File: src/rtl/k_cmult_pipe.sv
// Three-stage signed fixed-point complex multiplier for the FFT twiddle path.
// Rounding and saturation modes are set by parameters; sticky overflow status.
module k_cmult_pipe #(
    parameter int W     = 8,
    parameter int F     = 7,
    parameter int ROUND = 1,
    parameter int SAT   = 1
) (
    input  logic         clk,
    input  logic         rst_n,
    input  logic         in_valid,
    output logic         in_ready,
    input  logic [W-1:0] a_re,
    input  logic [W-1:0] a_im,
    input  logic [W-1:0] b_re,
    input  logic [W-1:0] b_im,
    output logic         out_valid,
    input  logic         out_ready,
    output logic [W-1:0] p_re,
    output logic [W-1:0] p_im,
    output logic         ovf,
    input  logic         ovf_clr
);

    localparam int PW = 2 * W;
    localparam int SW = 2 * W + 1;

    localparam logic signed [SW-1:0] HALF =
        (ROUND != 0) ? (SW'(1) << (F - 1)) : '0;
    localparam logic signed [SW-1:0] MAXV =
        {{(SW-W+1){1'b0}}, {(W-1){1'b1}}};
    localparam logic signed [SW-1:0] MINV =
        {{(SW-W+1){1'b1}}, {(W-1){1'b0}}};

    logic en;

    logic                s1_valid_q, s1_valid_d;
    logic signed [W-1:0] s1_are_q, s1_are_d;
    logic signed [W-1:0] s1_aim_q, s1_aim_d;
    logic signed [W-1:0] s1_bre_q, s1_bre_d;
    logic signed [W-1:0] s1_bim_q, s1_bim_d;

    logic                 s2_valid_q, s2_valid_d;
    logic signed [PW-1:0] rr_q, rr_d;
    logic signed [PW-1:0] ii_q, ii_d;
    logic signed [PW-1:0] ri_q, ri_d;
    logic signed [PW-1:0] ir_q, ir_d;

    logic         out_valid_q, out_valid_d;
    logic [W-1:0] p_re_q, p_re_d;
    logic [W-1:0] p_im_q, p_im_d;
    logic         ovf_q, ovf_d;

    logic signed [SW-1:0] sum_re, sum_im;
    logic [W:0]           fix_re, fix_im;

    // Returns {out_of_range, W-bit result} after rounding and shifting.
    function automatic logic [W:0] fix(input logic signed [SW-1:0] s);
        logic signed [SW-1:0] r;
        logic signed [SW-1:0] q;
        logic                 hi;
        logic                 lo;
        logic [W-1:0]         v;
        r  = s + HALF;
        q  = r >>> F;
        hi = q > MAXV;
        lo = q < MINV;
        v  = q[W-1:0];
        if (SAT != 0 && hi) v = MAXV[W-1:0];
        if (SAT != 0 && lo) v = MINV[W-1:0];
        return {hi | lo, v};
    endfunction

    assign en        = !out_valid_q || out_ready;
    assign in_ready  = en;
    assign out_valid = out_valid_q;
    assign p_re      = p_re_q;
    assign p_im      = p_im_q;
    assign ovf       = ovf_q;

    always_comb begin
        s1_valid_d = s1_valid_q;
        s1_are_d   = s1_are_q;
        s1_aim_d   = s1_aim_q;
        s1_bre_d   = s1_bre_q;
        s1_bim_d   = s1_bim_q;
        if (en) begin
            s1_valid_d = in_valid;
            if (in_valid) begin
                s1_are_d = a_re;
                s1_aim_d = a_im;
                s1_bre_d = b_re;
                s1_bim_d = b_im;
            end
        end
    end

    always_comb begin
        s2_valid_d = s2_valid_q;
        rr_d       = rr_q;
        ii_d       = ii_q;
        ri_d       = ri_q;
        ir_d       = ir_q;
        if (en) begin
            s2_valid_d = s1_valid_q;
            if (s1_valid_q) begin
                rr_d = PW'(s1_are_q) * PW'(s1_bre_q);
                ii_d = PW'(s1_aim_q) * PW'(s1_bim_q);
                ri_d = PW'(s1_are_q) * PW'(s1_bim_q);
                ir_d = PW'(s1_aim_q) * PW'(s1_bre_q);
            end
        end
    end

    always_comb begin
        sum_re      = SW'(rr_q) - SW'(ii_q);
        sum_im      = SW'(ri_q) + SW'(ir_q);
        fix_re      = fix(sum_re);
        fix_im      = fix(sum_im);
        out_valid_d = out_valid_q;
        p_re_d      = p_re_q;
        p_im_d      = p_im_q;
        ovf_d       = ovf_clr ? 1'b0 : ovf_q;
        if (en) begin
            out_valid_d = s2_valid_q;
            if (s2_valid_q) begin
                p_re_d = fix_re[W-1:0];
                p_im_d = fix_im[W-1:0];
                // A new overflow outranks a same-cycle clear.
                if (fix_re[W] || fix_im[W]) ovf_d = 1'b1;
            end
        end
    end

    always_ff @(posedge clk or negedge rst_n) begin
        if (!rst_n) begin
            s1_valid_q  <= 1'b0;
            s1_are_q    <= '0;
            s1_aim_q    <= '0;
            s1_bre_q    <= '0;
            s1_bim_q    <= '0;
            s2_valid_q  <= 1'b0;
            rr_q        <= '0;
            ii_q        <= '0;
            ri_q        <= '0;
            ir_q        <= '0;
            out_valid_q <= 1'b0;
            p_re_q      <= '0;
            p_im_q      <= '0;
            ovf_q       <= 1'b0;
        end else begin
            s1_valid_q  <= s1_valid_d;
            s1_are_q    <= s1_are_d;
            s1_aim_q    <= s1_aim_d;
            s1_bre_q    <= s1_bre_d;
            s1_bim_q    <= s1_bim_d;
            s2_valid_q  <= s2_valid_d;
            rr_q        <= rr_d;
            ii_q        <= ii_d;
            ri_q        <= ri_d;
            ir_q        <= ir_d;
            out_valid_q <= out_valid_d;
            p_re_q      <= p_re_d;
            p_im_q      <= p_im_d;
            ovf_q       <= ovf_d;
        end
    end

endmodule
File: config.mk
export PLATFORM = asap7
export DESIGN_NAME = k_cmult_pipe
export DESIGN_NICKNAME = d
export VERILOG_FILES = /design/src/rtl/k_cmult_pipe.sv
export SDC_FILE = /design/constraint.sdc
export NUM_CORES = 1
export LEC_CHECK = 0
export ABC_AREA = 1
export BUFFER_PORTS_ARGS = -buffer_cell BUFx3_ASAP7_75t_R
export CAP_MARGIN = 15
export CORE_MARGIN = 1
export CORE_UTILIZATION = 49
export CORNER = TC
export CTS_CLUSTER_DIAMETER = 10
export DETAILED_ROUTE_END_ITERATION = 7
export PLACE_DENSITY = 0.7
export SETUP_SLACK_MARGIN = 15.0
export SLEW_MARGIN = 20
export SYNTH_ARGS = -nofsm -noshare
export SYNTH_HDL_FRONTEND = slang
export SYNTH_SLANG_ARGS = --single-unit
File: constraint.sdc
# times in ps, capacitances in fF
create_clock -name clk -period 1270 [get_ports clk]
set_input_delay 127 -clock clk [delete_from_list [all_inputs] [get_ports clk]]
set_output_delay 127 -clock clk [all_outputs]
set_load 2 [all_outputs]
[After elaboration in Yosys (flattened, before gate mapping)]
Index checks and enable logic that the tools add are counted.
Storage, ports and cells
  register bits: 116
  logic and storage cells: 42
  input port bits: 37
Cells by class
  bitwise gates (word level): 2
  reductions and logical operators: 6
  multipliers: 4
  multiplexer cells: 8
  add/sub/neg operators: 4
  magnitude comparators: 4
Operator list (count)
  8-bit by 8-bit multiplier with 16-bit output: 4
  17-bit by 8-bit adder with 17-bit output (second input constant): 2
  8-bit 2-to-1 mux: 4
  10-bit by 8-bit greater-than comparator with 1-bit output (second input constant): 2
  10-bit by 8-bit < comparator with 1-bit output (second input constant): 2
  16-bit by 16-bit adder with 17-bit output: 1
  16-bit by 16-bit subtractor with 17-bit output: 1
  2-bit AND reduction: 3
  1-bit 2-to-1 mux: 4
  1-bit logical OR: 2
  1-bit bitwise OR: 2
  1-bit zero test: 1

[Longest topological paths before layout]
Gate-level depths: netlist of the first run.
  word-level depth: 8
  gate-level depth with buffers: 25

[Worst setup path before layout of the first run]
Ideal clock, no wire load.
  path type: flip-flop to flip-flop
  start point: reg s1_are_q[2]
  end point: reg ri_q[14]
  data required time: 1241.5 ps
  path buffers: 1
  arrival time: 653.6 ps
  cell stages (with the launch flop): 23
  path slack: 587.9 ps
  cells stage by stage: DFFASRHQNx1 > BUFx2 > INVx1 > NAND2x1 > FAx1 > FAx1 > INVx1 > FAx1 > INVx1 > FAx1 > OR2x2 > OA21x2 > AOI22x1 > NAND2x1 > AO22x1 > INVx1 > AOI21x1 > INVx1 > AO21x1 > INVx1 > AOI21x1 > NOR2x1 > OAI21x1
Between the ends
  word-level cells in the longest chain between the ends: 1
RTL lines
  start, declared: line 38  | logic signed [W-1:0] s1_are_q, s1_are_d;
  start signal, assigned: line 153  | s1_are_q <= s1_are_d;
  8-bit by 8-bit multiplier with 16-bit output: line 109  | ri_d = PW'(s1_are_q) * PW'(s1_bim_q);
  end signal, assigned: line 160  | ri_q <= ri_d;
  end, declared: line 46  | logic signed [PW-1:0] ri_q, ri_d;
Every way passes these cells.
A chain may end at the register's enable or synchronous reset.

[Worst setup path in the final report of the first run]
  start point: reg s1_bre_q[2]
  end point: reg rr_q[14]
Between the ends
  word-level cells in the longest chain between the ends: 1
RTL lines
  start, declared: line 40  | logic signed [W-1:0] s1_bre_q, s1_bre_d;
  start signal, assigned: line 155  | s1_bre_q <= s1_bre_d;
  8-bit by 8-bit multiplier with 16-bit output: line 107  | rr_d = PW'(s1_are_q) * PW'(s1_bre_q);
  end signal, assigned: line 158  | rr_q <= rr_d;
  end, declared: line 44  | logic signed [PW-1:0] rr_q, rr_d;
Every way passes these cells.

==> results of run 1 <==
[routing by layer]
metal	share of wire (%)	GRT usage (%)
M5	1.9	1.96
M3	51	20.7
M2	37	23.5
M6	0	0
M4	9.7	2.53
M7	0	0
[registers in the layout (all words and copies together) (netlist names), 8 cells and up]
name / count
s1_bim_q: 8
s1_bre_q: 8
ii_q: 16
p_im: 8
ri_q: 16
s1_aim_q: 8
s1_are_q: 8
p_re: 8
rr_q: 16
ir_q: 16
[cells in the mapped netlist, types with 10 or more instances]
master	count	area share, %
OA21x2	34	1.4
XNOR2x2	29	1.9
OR2x2	10	0.35
AND2x2	125	4.4
OAI22x1	19	1.1
NOR2x1	400	14
NOR3x1	10	0.64
AO32x1	10	0.47
INVx2	12	0.28
AND3x1	20	0.70
INVx1	422	7.4
OAI21x1	86	4.0
DFFASRHQNx1	116	18
MAJx2	10	0.53
AO21x1	133	4.7
NAND3x1	18	1.2
NAND2x1	122	4.3
NOR2x2	13	0.76
AOI21x1	69	3.2
FAx1	175	14
BUFx2	65	1.9
XOR2x2	170	11
OR3x1	16	0.56
[final timing paths]
path	slack, ps	from	end
max	465	s1_bre_q[2]	rr_q[14]
min	52	rst_n	p_re[7]
max reg2reg	465	s1_bre_q[2]	rr_q[14]
min reg2reg	58	p_im[2]	p_im[2]
max in group asynchronous	1089	rst_n	s1_aim_q[1]
min in group clk	58	p_im[2]	p_im[2]
[per-stage QoR]
step           worst slack [ps]  cells  util (%)  area (um^2)  hold slack, ps
3_5_place_dp                486   2405      51.1          258            58.2
2_1_floorplan               588   2262         -          255            55.9
3_3_place_gp                495   2405      51.1          258            57.9
5_1_grt                     431   2437      52.6          266            48.7
6_report                    465   2437      52.6          266            51.8
4_1_cts                     469   2437      52.6          266            50.9
[worst max-delay path, stage by stage, from the launching register on]
cell and delay [ps]:
DFFASRHQNx1 145, INVx1 77, NAND2x1 43, FAx1 34, FAx1 52, INVx1 19, FAx1 50, INVx1 21
FAx1 77, NOR2x1 26, INVx1 18, AND2x2 21, AO22x1 28, NOR2x1 13, INVx1 14, AOI22x1 16
AO21x1 38, AOI21x1 20, INVx1 13, AOI21x1 14, NOR2x1 13, OAI21x1 13
[layout make-up]
type / count / area (um^2)
clock buffers: 19 / 5.69
inverters: 441 / 19.7
clock inverters: 13 / 2.06
repair buffers: 61 / 5.39
well taps: 166 / 4.84
fillers: 2640 / 239
tie cells: 116 / 5.07
flip-flops and latches: 116 / 44.0
multi-input cells: 1505 / 179
[cell families (layout without fill, tap and decap cells)]
family,after synthesis,count (layout),share of synthesized area [%]
compound gates,374,374,16.2
xor+xnor,201,201,12.9
fa+ha+maj,185,185,14.8
buf+inv,525,534,10.8
flops,116,116,17.6
other cells,1,116,0.0175
simple gates,745,745,27.6
==> reports/results.txt, run 1 <==
CTS Sinks = 116
WL M4 = 464 um
Starting DRT DRC Count = 292
Post-CTS sizing = 0
IO buf count = 55
Share of cells above drive strength 1 = 22.7%
Worst setup EP type = register
Iteration count of the initial detailed-routing pass = 4
Post-synth top flop = DFFASRHQNx1
M2 WL = 1780 um
Die Y = 24.6 um
R2R depth = 21
Clock Skews = 11.3 ps
DRC = 0
Register area share after synthesis = 17.6%
CTS Hold Bufs = 0
Largest net degree at the start of global routing = 82
Crit path max fanout = 17
Final ANT Viol Nets = 0
Final wirelength = 4790 um
Synth unique cells = 42
Max-slew violation count = 0
Root Driver = BUFx8
Clock Path Buffers = 2
Total Routing Usage GR = 10.0%
Slew HR = 28.2%
Vias in the first global route = 15600
Outcome = completed
H-tree depth = 4
Row count = 83
ANT cells = 0
Final Setup Violations = 0
Max_cap viols = 0
WL per Instance = 1.97 um
Setup TNS = 0 ps
Critical Path Start Type = register
Mean Syn Cell Area = 0.116 um^2
Overflow after GRT = 0
Max Clk Rate = 1240 MHz
Async SR Flop Fraction = 100%
Synth-to-Final Area Change = 6.32%
Crit path required time = 1322 ps
Routability cong. = 0.584
RSZ-0062 raised after global routing = no
WL M3 = 2460 um
Final Hold Viols = 0
Post-synthesis cell count = 2147
Core area = 505 um^2
Final period util = 63.4%
Vias = 16400
HP Class = in -> async
Ports = 56
Most frequent cells in the layout = INVx1 (421), NOR2x1 (400), FAx1 (175), XOR2x2 (170), AO21x1 (133)
CTS tree = built
Clock slew at reported path FFs = 13 ps
WP data arrival = 857 ps
Fin nets = 2470
Clk Latency, worst-skew pair = 86 ps
Min Tclk post-route = 805 ps
Post-synthesis cell area = 250 um^2
Setup repair bufs after CTS = 0
Starting Density = 49.5%
Yosys warns = 1
Flops & latches, synth = 116
Post-DP HPWL = 4030 um
Die area = 604 um^2
Inserted Clock Buffers = 17
Kind of critical path = reg -> reg
First-pass GRT wire length = 7800 um
Commonest non-fill, non-tap cell in the layout = INVx1
DIE WIDTH = 24.6 um
Slew @ Worst Pin = 230 ps
Vias per cell = 6.74
Power of run 1 is left out: the tool's default activity adds up to more than one toggle a clock period on the data nets, which glitch-free logic cannot reach.
==> run 2, diff against run 1 <==
- PLACE_DENSITY: 0.7 -> 0.73
- clock period: 1270 -> 696 ps (I/O delays scaled with it)
==> run 2 against run 1 <==
  * Die area stayed put
  * Sequential share of layout area shrank 0.87 points
  * Flip-flop and latch count unchanged
  * Clock skew is 0.91 ps higher
  * Critical path depth stayed put
  * Largest cell class unchanged
==> reports/results.txt, run 2 (synthesis gave the netlist of run 1 again) <==
Final wirelength = 5050 um (+5.3%)
Starting Density = 49.5% (unchanged)
CTS Hold Bufs = 0 (unchanged)
Iteration count of the initial detailed-routing pass = 6 (+2)
M2 WL = 1740 um (-2.5%)
Outcome = completed
Final period util = 96.1% (+33 points)
H-tree depth = 4 (unchanged)
CP max-delay cell = DFFASRHQNx1
HP Class = in -> reg
Fin nets = 2618 (+6.0%)
Clock Path Buffers = 2 (unchanged)
Crit Reg-Reg Startpoint = s1_aim_q[2]
R2r setup slk = 27 ps (-438 ps)
Die Y = 24.6 um (unchanged)
Crit path max fanout = 11 (-6)
Final Hold Viols = 0 (unchanged)
Share of cells above drive strength 1 = 28.1% (+5.3 points)
IO buf count = 55 (unchanged)
Critical Path Start Type = register
WP data arrival = 731 ps (-126 ps)
Register area = 44.0 um^2 (unchanged)
Crit path buffers/inverters = 6 (unchanged)
WL M3 = 2670 um (+8.8%)
Root Driver = BUFx8
Hold Path Depth = 3
Clock slew at reported path FFs = 12 ps (about the same)
Final Setup Violations = 0 (unchanged)
Worst setup EP type = register
CP cell instances = BUFx6f, NOR2x1, FAx1, INVx1, FAx1, INVx1, FAx1, INVx1, FAx1, BUFx3, BUFx3, NAND2x1, AND2x4, AO21x1, NAND2x1, OR2x2, AOI22x1, AO21x1, AO21x1, XOR2x2, AO21x1
Inserted Clock Buffers = 17 (unchanged)
Synth-to-Final Area Change = 12.2%
Setup TNS = 0 ps (unchanged)
Final ANT Viol Nets = 0 (unchanged)
Min Tclk post-route = 669 ps (-136 ps)
Post-DP HPWL = 4210 um (+4.4%)
Hold WS = 6.74 ps (-45.0 ps)
WL per Instance = 1.95 um (-0.75%)
Slew @ Worst Pin = 191 ps (-38.7 ps)
Max-slew violation count = 0 (unchanged)
ANT cells = 0 (unchanged)
Final Core Density = 55.5% (+2.9 points)
Ports = 56 (unchanged)
Clk Latency, worst-skew pair = 86 ps (about the same)
WL M4 = 575 um (+24%)
Vias = 17200 (+4.4%)
Delay-heaviest family, CP = adder cells
Row count = 83 (unchanged)
Die area = 604 um^2 (unchanged)
Routability cong. = 0.596 (+1.9%)
Multi-input gate area = 179 um^2 (+0.14%)
Total Routing Usage GR = 10.3% (+0.32 points)
Largest net degree at the start of global routing = 73 (-11%)
Starting DRT DRC Count = 404 (+38%)
Core area = 505 um^2 (unchanged)
Crit path required time = 758 ps (-563 ps)
Worst Min Path Start = ovf_clr
RSZ-0062 raised after global routing = yes
Clock Skews = 12.2 ps (+0.913 ps)
DIE WIDTH = 24.6 um (unchanged)
First-pass GRT wire length = 8090 um (+3.6%)
Hold Path Sink = ovf
Overflow after GRT = 0 (unchanged)
DRC = 0 (unchanged)
CTS Sinks = 116 (unchanged)
Max Clk Rate = 1500 MHz (+20%)
R2r endpoint = ir_q[13]
Slew HR = 40.3% (+12 points)
CTS tree = built
Kind of critical path = reg -> reg
R2R depth = 21 (unchanged)
Fillcell total = 2532 (-4.1%)
Vias in the first global route = 16200 (+3.9%)
Max stage delay on crit path = 67 ps (-78 ps)
Vias per cell = 6.64 (-1.6%)
Commonest non-fill, non-tap cell in the layout = INVx1
Max_cap viols = 0 (unchanged)
Most frequent cells in the layout = INVx1 (410), NOR2x1 (397), BUFx3 (182), FAx1 (175), XOR2x2 (170)
==> run 2: through the flow <==
stage	area, um^2	setup WS, ps	instances
floorplan	255	21.9	2262
global placement	264	-1.35	2466
detailed placement	264	-2.48	2466
CTS	273	13.1	2507
global route	280	8.88	2585
finish	280	27.2	2585
==> run 2: area by class of cell <==
cell class	count	share of cell area, %
clock buffers	21	2.18
clock inverters	11	0.531
inverters	441	7.10
multi-input cells	1505	63.9
flip-flops and latches	116	15.7
well taps	166	1.73
tie cells	116	1.81
repair buffers	209	7.07
==> run 2: timing repair <==
item / in CTS / in global routing
endpoints found under the hold margin: 0 / 0
resized for setup: 1 / 23
setup buffers: 9 / 78
pin swaps: 8 / 57
setup endpoints to repair: 4 / 12
gates cloned: 0 / 0
==> run 2: per-layer routing <==
metal / GRT usage (%) / share of wire, % / up-vias
M7: 0 / 0 / -
M6: 0 / 0 / 0
M1: - / - / 6496
M3: 22.0 / 53 / 916
M5: 1.60 / 1.2 / 0
M4: 2.61 / 11 / 61
M2: 24.0 / 34 / 9684
==> run 2: worst reg2reg max path: cells and delay by family (launching register included) <==
family                     cells  stage delay (ps)
buffers and inverters          6              137
xor gates and xnor gates       1               40
AOI/OAI and AO/OA              5              115
and+or+nand+nor                5              101
adders and majority gates      4              191
DFF                            1               67
==> run 2: how the worst max path moves through the flow <==
stage | from | slack, ps | endpoint | cells past startpoint
6_report | s1_aim_q[2] | 27 | ir_q[13] | 21
5_1_grt | s1_aim_q[2] | 9 | ir_q[15] | 22
4_1_cts | s1_bre_q[2] | 13 | ir_q[15] | 20
3_5_place_dp | s1_bre_q[0] | -2 | ir_q[15] | 20
3_3_place_gp | s1_bre_q[0] | -1 | ir_q[15] | 20
2_1_floorplan | s1_are_q[4] | 22 | ri_q[14] | 23
Power of run 2 is left out for the same reason.
==> run 3, diff against run 2 <==
- CORE_UTILIZATION: 49 -> 40
- PLACE_DENSITY: 0.73 -> 0.63
==> run 3 against run 2 <==
  * Critical path depth decreased by 5
  * Sequential share of layout area shrank 0.16 points
  * Global-route usage shrank 1.6 points
  * Worst setup slack lost 0.98 ps
  * Critical endpoint is now ii_q[15]
  * Non-clock buffer count rose by 21
  * Via count fell by 0.12%
  * First-iteration DRC count down 7.9%
  * Worst hold slack gained 0.54 ps
  * Register-to-register slack about the same
  * Count of clock-buffer cells in the layout decreased by 4
  * Final cell count rose by 1.5%
==> reports/results.txt, run 3 (synthesis gave the netlist of run 1 again) <==
Routability cong. = 0.600 (+0.76%)
Post-route cell area = 283 um^2 (+1.0%)
Slew HR = 9.35% (-31 points)
Iteration count of the initial detailed-routing pass = 4 (-2)
Final Core Density = 45.7% (-9.9 points)
Crit path buffers/inverters = 3 (-3)
Row count = 92 (+11%)
Max Clk Rate = 1490 MHz (-0.15%)
Final worst-path setup slack = 26.2 ps (-0.977 ps)
HP Class = in -> async
Vias in the first global route = 16000 (-1.3%)
Worst setup EP type = register
Final Setup Violations = 0 (unchanged)
Max stage delay on crit path = 80 ps (+12 ps)
Root Driver = BUFx8
Slew @ Worst Pin = 290 ps (+98.9 ps)
Clk Latency, worst-skew pair = 87 ps (about the same)
Most frequent cells in the layout = INVx1 (403), NOR2x1 (392), FAx1 (175), XOR2x2 (170), BUFx3 (163)
Starting Density = 40.3% (-9.2 points)
Dpl ws = -1.51 ps (+0.973 ps)
Clock slew at reported path FFs = 13 ps (about the same)
ANT cells = 0 (unchanged)
Post-DP HPWL = 4300 um (+2.2%)
CP cell instances = INVx1, NAND2x1, FAx1, XOR2x2, FAx1, INVx1, FAx1, INVx1, FAx1, NOR2x1, OA21x2, AO221x1, AO221x1, MAJx2, OA21x2, OAI21x1
Crit path max fanout = 5 (-6)
Die area = 728 um^2 (+21%)
Crit path required time = 756 ps (-3 ps)
First-pass GRT wire length = 8130 um (+0.56%)
Core area = 620 um^2 (+23%)
WL per Instance = 1.94 um (-0.37%)
Max_cap viols = 0 (unchanged)
Hold WS = 7.28 ps (+0.538 ps)
CP max-delay cell = DFFASRHQNx1
Dpl cell area = 265 um^2 (+0.22%)
DIE WIDTH = 27.0 um (+9.8%)
Final Hold Viols = 0 (unchanged)
Kind of critical path = reg -> reg
Die Y = 27.0 um (+9.8%)
IO buf count = 55 (unchanged)
Ports = 56 (unchanged)
Fillcell total = 3102 (+23%)
Min Tclk post-route = 670 ps (+0.977 ps)
WP data arrival = 730 ps (-2 ps)
Commonest non-fill, non-tap cell in the layout = INVx1
Most used cell along the critical path = FAx1
Delay-heaviest family, CP = adder cells
Inserted Clock Buffers = 17 (unchanged)
Final wirelength = 5100 um (+1.1%)
CTS Sinks = 116 (unchanged)
Overflow after GRT = 0 (unchanged)
H-tree depth = 4 (unchanged)
Synth-to-Final Area Change = 13.3%
Starting DRT DRC Count = 372 (-7.9%)
Max-slew violation count = 0 (unchanged)
CTS tree = built
Critical Path Start Type = register
DRC = 0 (unchanged)
Vias = 17100 (-0.12%)
Outcome = completed
Clock Skews = 12.6 ps (+0.329 ps)
Fin nets = 2639 (+0.80%)
Largest net degree at the start of global routing = 84 (+15%)
Clock Path Buffers = 2 (unchanged)
Final period util = 96.2% (+0.14 points)
Total Routing Usage GR = 8.77% (-1.6 points)
Vias per cell = 6.53 (-1.6%)
Final ANT Viol Nets = 0 (unchanged)
RSZ-0062 raised after global routing = yes
Share of cells above drive strength 1 = 29.2% (+1.2 points)
## run 3: per-layer routing
layer,wire (um),track usage [%],vias to the layer above
M2,1970,20.9,9739
M5,82,1.64,5
M1,-,-,6537
M3,2570,17.8,759
M6,2,0.0339,4
M4,471,2.32,92
M7,3,0.0458,-
## run 3: path summary, 6_finish.rpt
kind / from / to / slack (ps) / cells past startpoint
worst max register to register: s1_aim_q[3] / ii_q[15] / 26 / 16
worst min-delay path: rst_n / s1_are_q[4] / 7 / 2
worst min register to register: p_im[6] / p_im[6] / 58 / 1
worst max-delay path: s1_aim_q[3] / ii_q[15] / 26 / 16
min in group clk: b_im[2] / s1_bim_q[2] / 8 / 2
max in group asynchronous: rst_n / p_re[7] / 520 / 3
## run 3: stage by stage
stage | cells | TNS [ps]
after floorplan | 2262 | 0
after global placement | 2484 | 0
after detailed placement | 2484 | -1.51
after CTS | 2541 | 0
after global routing | 2624 | -4.49
final | 2624 | 0
## run 3: cell type report
class | instances | area, um^2 | share of cell area, %
Inverter | 441 | 20.0 | 7.07
Tie cell | 116 | 5.07 | 1.79
Clock buffer | 17 | 5.31 | 1.88
Multi-Input combinational cell | 1505 | 179 | 63.3
Tap cell | 184 | 5.37 | 1.90
Timing Repair Buffer | 230 | 22.2 | 7.86
Sequential cell | 116 | 44.0 | 15.5
Clock inverter | 15 | 1.75 | 0.618
## run 3: worst register-to-register path: cells and delay by family, from the launching register on
| kind | cells | stage delay, ps |
|---|---|---|
| flops | 1 | 80 |
| compound gates | 5 | 138 |
| fa+ha+maj | 5 | 249 |
| xor+xnor | 1 | 48 |
| buf+inv | 3 | 86 |
| simple gates | 2 | 45 |
## run 3: repair_timing
action / 4_1_cts / 5_1_grt
pin swaps: 11 / 87
setup buffers: 16 / 67
resized for setup: 4 / 51
hold endpoints to repair: 19 / 16
endpoints found under the setup margin: 7 / 13
gates cloned: 0 / 0
hold buffers: 9 / 16
Power of run 3 is left out for the same reason.
